`config.mk`:
```
export PLATFORM = asap7
export DESIGN_NAME = maxpool_forward
export DESIGN_NICKNAME = d
export VERILOG_FILES = /design/src/rtl/maxpool_forward_pkg.sv /design/src/rtl/maxpool_forward_fp_max2.sv /design/src/rtl/maxpool_forward.sv
export SDC_FILE = /design/constraint.sdc
export NUM_CORES = 2
export LEC_CHECK = 0
export BUFFER_PORTS_ARGS = -buffer_cell BUFx4_ASAP7_75t_R
export CORE_MARGIN = 2
export CORE_UTILIZATION = 63
export CORNER = WC
export CTS_CLUSTER_SIZE = 28
export DETAILED_ROUTE_END_ITERATION = 16
export PLACE_DENSITY = 0.88
export SYNTH_ARGS = -nofsm -noshare
export SYNTH_HDL_FRONTEND = slang
export SYNTH_SLANG_ARGS = --single-unit
```
`constraint.sdc`:
```
# times in ps, capacitances in fF
create_clock -name clk -period 6060 [get_ports clk]
set_input_delay 0 -clock clk [delete_from_list [all_inputs] [get_ports clk]]
set_output_delay 0 -clock clk [all_outputs]
set_load 1 [all_outputs]
```
`src/rtl/maxpool_forward_pkg.sv`:
```
// Shared float type, signed-zero constants and the sign-magnitude ordering
// used by the max-pooling datapath.
package maxpool_forward_pkg;

  typedef logic [31:0] float_t;

  localparam float_t FP_POS_ZERO = 32'h0000_0000;
  localparam float_t FP_NEG_ZERO = 32'h8000_0000;

  // True when a >= b in sign-magnitude order. Raw bit patterns are compared,
  // so NaN/Inf need no special handling and +0 beats -0 via the sign rule.
  function automatic logic fp_ge(input float_t a, input float_t b);
    logic ge;
    if (a[31] != b[31]) begin
      ge = ~a[31];
    end else if (a[31] == 1'b0) begin
      ge = (a[30:0] >= b[30:0]);
    end else begin
      ge = (a[30:0] <= b[30:0]);
    end
    return ge;
  endfunction

endpackage

```
`src/rtl/maxpool_forward_fp_max2.sv`:
```
// Single-lane combinational float maximum.
module fp_max2
  import maxpool_forward_pkg::*;
(
  input  float_t a,
  input  float_t b,
  output float_t y
);

  assign y = fp_ge(a, b) ? a : b;

endmodule

```
`src/rtl/maxpool_forward.sv`:
```
// Streaming max-pool: reduces POOL consecutive input vectors into one output
// vector by a per-lane float maximum, with valid/ready handshakes and a
// global clock enable.
module maxpool_forward
  import maxpool_forward_pkg::*;
#(
  parameter int WIDTH = 8,
  parameter int POOL  = 2
) (
  input  logic                  clk,
  input  logic                  reset,
  input  logic                  clk_en,
  input  logic                  in_valid,
  output logic                  in_ready,
  input  logic [32*WIDTH-1:0]   in_data,
  input  logic [7:0]            in_id,
  output logic                  out_valid,
  input  logic                  out_ready,
  output logic [32*WIDTH-1:0]   out_data,
  output logic [7:0]            out_id
);

  localparam int            CW       = $clog2(POOL);
  localparam logic [CW-1:0] CNT_ZERO = CW'(0);
  localparam logic [CW-1:0] CNT_ONE  = CW'(1);
  localparam logic [CW-1:0] CNT_LAST = CW'(POOL - 1);

  logic [CW-1:0]         cnt_r;
  logic                  cnt_last_r;   // registered cnt == POOL-1 keeps in_ready compare-free
  logic [32*WIDTH-1:0]   acc_r;
  logic [7:0]            tag_r;
  logic [32*WIDTH-1:0]   out_data_r;
  logic [7:0]            out_id_r;
  logic                  out_valid_r;

  logic [CW-1:0]         cnt_s;
  logic                  cnt_last_s;
  logic [32*WIDTH-1:0]   acc_s;
  logic [7:0]            tag_s;
  logic [32*WIDTH-1:0]   out_data_s;
  logic [7:0]            out_id_s;
  logic                  out_valid_s;
  logic [32*WIDTH-1:0]   max_s;
  logic                  in_ready_s;
  logic                  in_fire_s;
  logic                  out_fire_s;
  logic                  done_s;

  genvar g;
  generate
    for (g = 0; g < WIDTH; g = g + 1) begin : g_lane
      fp_max2 u_max (
        .a (acc_r[32*g +: 32]),
        .b (in_data[32*g +: 32]),
        .y (max_s[32*g +: 32])
      );
    end
  endgenerate

  assign in_ready_s = ~cnt_last_r | ~out_valid_r | out_ready;
  assign in_fire_s  = clk_en & in_valid & in_ready_s;
  assign out_fire_s = clk_en & out_valid_r & out_ready;
  assign done_s     = in_fire_s & cnt_last_r;

  // Next-state for window counter, accumulator, tag and output registers.
  always_comb begin
    cnt_s       = cnt_r;
    cnt_last_s  = cnt_last_r;
    acc_s       = acc_r;
    tag_s       = tag_r;
    out_data_s  = out_data_r;
    out_id_s    = out_id_r;
    out_valid_s = out_valid_r;
    if (in_fire_s) begin
      if (cnt_last_r) begin
        out_data_s = max_s;
        out_id_s   = tag_r;
        cnt_s      = CNT_ZERO;
        cnt_last_s = 1'b0;
      end else begin
        if (cnt_r == CNT_ZERO) begin
          acc_s = in_data;
          tag_s = in_id;
        end else begin
          acc_s = max_s;
        end
        cnt_s      = cnt_r + CNT_ONE;
        cnt_last_s = ((cnt_r + CNT_ONE) == CNT_LAST);
      end
    end else begin
      cnt_s = cnt_r;
    end
    if (done_s) begin
      out_valid_s = 1'b1;
    end else if (out_fire_s) begin
      out_valid_s = 1'b0;
    end else begin
      out_valid_s = out_valid_r;
    end
  end

  // State registers: async clear, frozen while clk_en is low.
  always_ff @(posedge clk or posedge reset) begin
    if (reset) begin
      cnt_r       <= CNT_ZERO;
      cnt_last_r  <= 1'b0;
      acc_r       <= {WIDTH{FP_POS_ZERO}};
      tag_r       <= 8'h00;
      out_data_r  <= {WIDTH{FP_POS_ZERO}};
      out_id_r    <= 8'h00;
      out_valid_r <= 1'b0;
    end else if (clk_en) begin
      cnt_r       <= cnt_s;
      cnt_last_r  <= cnt_last_s;
      acc_r       <= acc_s;
      tag_r       <= tag_s;
      out_data_r  <= out_data_s;
      out_id_r    <= out_id_s;
      out_valid_r <= out_valid_s;
    end else begin
      cnt_r       <= cnt_r;
      cnt_last_r  <= cnt_last_r;
      acc_r       <= acc_r;
      tag_r       <= tag_r;
      out_data_r  <= out_data_r;
      out_id_r    <= out_id_r;
      out_valid_r <= out_valid_r;
    end
  end

  assign in_ready  = in_ready_s;
  assign out_valid = out_valid_r;
  assign out_data  = out_data_r;
  assign out_id    = out_id_r;

endmodule

```
-- Word-level counts from Yosys, hierarchy flattened
Cells that the tools add are included.
- register bits after elaboration: 530
- input port bits: 269
- output and inout bits: 266
- logic and storage cells: 81
- add/subtract/negate cells: 1
- order comparisons: 16
- equal/unequal tests: 8
- multiplexer cells: 28
- bitwise gates (word level): 17
- reduce and logical (&&, ||, !) cells: 5
- operators by type and width (cell ; count):
    $mux 256 ; 1
    $mux 32 ; 8
    $ge 31x31->1 ; 8
    $le 31x31->1 ; 8
    $mux 1 ; 19
    $not 1->1 ; 10
    $ne 1x1->1 ; 8
    $reduce_and 3->1 ; 2
    $and 1x1->1 ; 5
    $reduce_and 2->1 ; 2
    $or 1x1->1 ; 2
    $reduce_bool 2->1 ; 1
    $add 1x1->1 const B ; 1

-- Depth between registers and ports, before layout
- depth in word-level cells: 7
- mapped depth: 11
- depth with buffers taken out: 8

-- By module
From an unflattened synthesis, not the netlist that was laid out.
- cell total of the unflattened synthesis: 3896
- area, all modules: 505.212 µm²
- modules (own cells, without submodules) (module ; times used ; cells an instance ; area each (µm²) ; sequential area each (µm²)):
    maxpool_forward ; 1 ; 2264 ; 333.984 ; 200.912
    fp_max2 ; 8 ; 204 ; 21.403 ; 0.000

-- Worst setup path before layout
No wires, ideal clock.
- path kind: register to register
- start: reg acc_r[203]
- end: reg out_data_r[212], in the netlist out_data[212]
- library setup time: 11.2 ps
- arrival time: 634.8 ps
- required time: 6048.8 ps
- setup slack: 5414.0 ps
- stages on the path, launching flop included: 11
- buffers on the path: 2
- clock period less this slack: 646.0 ps
- path through: DFFASRHQNx1 -> OA22x2 -> AND5x1 -> OA211x2 -> OR5x1 -> AO211x2 -> AO32x1 -> BUFx2 -> OR4x1 -> OA211x2 -> BUFx2
- longest elaborated chain between the ends: 4
- elaborated cells on any way between the ends: 5
- classes of those cells: order compare (2); mux (3)
- RTL lines (item ; line ; text):
    start, declared ; maxpool_forward.sv:30 ; logic [32*WIDTH-1:0] acc_r;
    start signal, assigned ; maxpool_forward.sv:107 ; acc_r <= {WIDTH{FP_POS_ZERO}};
    start signal, assigned ; maxpool_forward.sv:115 ; acc_r <= acc_s;
    start signal, assigned ; maxpool_forward.sv:123 ; acc_r <= acc_r;
    $ge 31x31->1 or $le 31x31->1 (tied branches) ; maxpool_forward_pkg.sv:17, maxpool_forward_pkg.sv:19 ;
    $mux 1 * ; maxpool_forward_pkg.sv:16 ; end else if (a[31] == 1'b0) begin
    $mux 1 * ; maxpool_forward_pkg.sv:14 ; if (a[31] != b[31]) begin
    $mux 32 * ; maxpool_forward_fp_max2.sv:10 ; assign y = fp_ge(a, b) ? a : b;
    end signal, assigned ; maxpool_forward.sv:109 ; out_data_r <= {WIDTH{FP_POS_ZERO}};
    end signal, assigned ; maxpool_forward.sv:117 ; out_data_r <= out_data_s;
    end signal, assigned ; maxpool_forward.sv:125 ; out_data_r <= out_data_r;
    end, declared ; maxpool_forward.sv:32 ; logic [32*WIDTH-1:0] out_data_r;
Every way passes the cells marked *; elsewhere a longest branch is shown, timed or not.
A chain may end at the register's enable or synchronous reset.

-- Final worst setup path
- start: reg cnt_last_r
- end: reg acc_r[55]
- longest elaborated chain between the ends: 5
- elaborated cells on any way between the ends: 6
- classes of those cells: mux (1); bitwise (4); reduce/logical (1)
- RTL lines (item ; line ; text):
    start, declared ; maxpool_forward.sv:29 ; logic cnt_last_r;
    start signal, assigned ; maxpool_forward.sv:114 ; cnt_last_r <= cnt_last_s;
    start signal, assigned ; maxpool_forward.sv:122 ; cnt_last_r <= cnt_last_r;
    $not 1->1 (no source line) ; n/a ;
    $or 1x1->1 (2 in series) ; maxpool_forward.sv:60 ; assign in_ready_s = ~cnt_last_r | ~out_valid_r | out_ready;
    $and 1x1->1 ; maxpool_forward.sv:61 ; assign in_fire_s = clk_en & in_valid & in_ready_s;
    $reduce_and 3->1 (no source line) ; n/a ;
Parallel ways exist; a longest one is shown, timed or not.

==> impl_metrics.tcl <==
set metrics [dict create \
    wire_per_inst_um 2.92 \
    finalSetupViolCount 0 \
    yosysSeqAreaShare_pct 42.0 \
    critPathLaunchType "flip-flop" \
    grt_pass1_vias 38100 \
    tightest_slew_ps 282 \
    placed_cells 4407 \
    drtIter0Drc 1653 \
    hold_violations 0 \
    grt_start_max_net_pins 89 \
    rsz0062_at_grt "no" \
    path_class "flip-flop to flip-flop" \
    ys_warn_count 1 \
    diodes 0 \
    drv_cap 0 \
    core_area_um2 750 \
    io_pins 535 \
    r2r-start "cnt_last_r$_DFFE_PP0P_" \
    grt_pass1_wl_um 21400 \
    reg2reg_depth 7 \
    p_per_area_nw_per_um2 762 \
    ys_ff_latch 530 \
    hold_path_class "input pin to flip-flop" \
    port_buffers 534 \
    die-area_um2 996 \
    arrival_ps 1100 \
    drive_gt1_share_pct 46.1 \
    drc_errors 0 \
    grt_usage_pct 16.3 \
    synthCells 3374 \
    leakage_uw 6.15 \
    design_area_um2 642 \
    r2r_setup_slack_ps 5094 \
    totalPowerFinal_uw 489 \
    dr.pass1.iters 6 \
    clock_skew_ps 18.9 \
    die_h_um 31.6 \
    synth-main-ff-cell "DFFASRHQNx1" \
    critPathMaxFanout 73 \
    cts-resized-gates 0 \
    placed_cell_area_um2 543 \
    ir_worst_vdd_v 0.000790 \
    cts-root-buf "BUFx8" \
    drtAntennaViolNets 0 \
    syn_area_per_cell_um2 0.142 \
    synth_area_um2 479 \
    startpoint "cnt_last_r$_DFFE_PP0P_" \
    instances_no_fill 5640 \
    clock_latency_ps 153 \
    r2r_end "acc_r[55]$_DFFE_PP0P_" \
    worstSetupEndpointType "flip-flop" \
    die_x_um 31.6 \
    cts_tree "built" \
    required_ps 6194 \
    period_needed_ps 966 \
    routabilityCongestion 0.576 \
    maxClockFrequency_mhz 1040 \
    htree_levels 1 \
    vias 45600 \
    routed_wl_um 16500 \
    cts.clk_slew.worst_paths_ps 28 \
    final_nets 5632 \
    cts_buffers 31 \
    cts_sinks 530 \
    via_per_inst 8.08 \
    yosys.cell_types.count 40 \
    timing.final.crit_share_pct 15.9 \
    cp-endpoint "acc_r[55]$_DFFE_PP0P_" \
    cts_buffer_depth 3 \
    fin_setup_tns_ps 0 \
    grt_overflow 0 \
    rows 101 \
    slew_violations 0 \
    synthToLayoutAreaGrowth_pct 34.1 \
    outcome "finished, final reports clean" \
    worstHoldStart "in_data[188]" \
    synthArstFlopShare_pct 100 \
    slew_headroom_pct 12.0 \
    dpl.hpwl_um 8350 \
    initial_utilization_pct 63.8 \
]
==> flip-flops by register name, indices dropped and copies added, names as in the netlist <==
| signal | flops |
|---|---|
| out_data | 256 |
| cnt_last_r | 1 |
| tag_r | 8 |
| out_id | 8 |
| acc_r | 256 |
| out_valid | 1 |
==> worst min path at each step <==
stage                                           end  depth (start not counted)  slack, ps
after floorplan              acc_r[255]$_DFFE_PP0P_                          1         11
after global routing         acc_r[111]$_DFFE_PP0P_                          6       -0.6
after detailed placement      out_valid$_DFFE_PP0P_                          3         51
after CTS                 out_data[181]$_DFFE_PP0P_                          2        -95
final                        acc_r[188]$_DFFE_PP0P_                          6          4
after global placement        out_valid$_DFFE_PP0P_                          3         51
==> cell usage after synthesis, types with 24 or more instances <==
cell type,count,area (um2)
AOI22x1,67,9.77
INVx1,324,14.2
AND5x1,24,2.80
OA211x2,152,17.7
XOR2x2,90,14.4
AO21x1,310,27.1
BUFx2,277,20.2
AOI221x1,41,8.37
AO221x1,26,3.79
OR2x2,110,9.62
BUFx3,45,3.94
AND4x1,53,5.41
XNOR2x2,75,12.0
OAI22x1,29,4.23
OA22x2,88,12.8
NOR2x1,305,26.7
OA21x2,29,2.96
AOI21x1,74,8.63
DFFASRHQNx1,530,201
AND2x2,89,7.79
NAND2x1,315,27.6
OR4x1,159,16.2
==> critical path, cell delays in order (launching register included) <==
cell and delay (ps):
DFFASRHQNx1 124, AND3x2 149, BUFx5 133, BUFx5 157, BUFx3 148, NOR2x1 58
AO21x1 47, BUFx2 33
==> kinds of logic after synthesis <==
group / share of synthesized area [%]
buffers and inverters: 8.09
AOI/OAI and AO/OA: 22.1
xor gates and xnor gates: 5.82
and+or+nand+nor: 21.4
DFF: 42.0
other: 0.00914
adders and majority gates: 0.603
==> layout by cell type, fill, tap and decap left out, drive strengths merged, types with 41 or more instances in the layout <==
master / synthesis / routed
BUF: 325 / 1798
DFFASRHQN: 530 / 530
TIEHI: 1 / 530
INV: 324 / 335
NAND2: 315 / 315
AO21: 310 / 310
NOR2: 305 / 305
OR4: 159 / 159
OA211: 152 / 152
OR2: 110 / 110
XOR2: 90 / 90
AND2: 89 / 89
OA22: 88 / 88
XNOR2: 83 / 83
AOI21: 74 / 74
AOI22: 67 / 67
AND4: 53 / 53
AOI221: 41 / 41
==> routing by layer <==
metal	wire length [um]	vias up	GRT usage, %
M7	10	-	0.0667
M6	12	4	0
M5	1020	22	4.76
M4	2830	892	5.25
M3	8560	6127	35.4
M2	4000	23600	34.4
M1	-	14900	-
==> where the power goes <==
part	total [uW]	switching, uW	internal, uW
registers	183	46.1	135
logic	243	103	135
clock network	63.1	30.7	32.1
==> area by class of cell <==
type,count,area (um2)
Sequential cell,530,201
Clock inverter,11,0.991
Tie cell,530,23.2
Multi-Input combinational cell,2194,239
Clock buffer,46,11.6
Inverter,324,14.2
Timing Repair Buffer,1752,144
Fill cell,2215,108
Tap cell,253,7.38
==> repair_timing <==
action                                  CTS  global route
hold endpoints to repair                575           457
setup buffers                             0             0
hold buffers                            897           279
endpoints found under the setup margin    0             0
==> per-stage QoR <==
step	utilization (%)	hold slack, ps	worst slack [ps]
after floorplan	-	10.6	3454
after global placement	72.5	51.2	5221
after detailed placement	72.5	50.8	5208
after CTS	82.9	-95.0	5187
after global routing	85.6	-0.620	5107
final	85.6	3.88	5094
No activity file was read; power rests on OpenSTA's default activity.
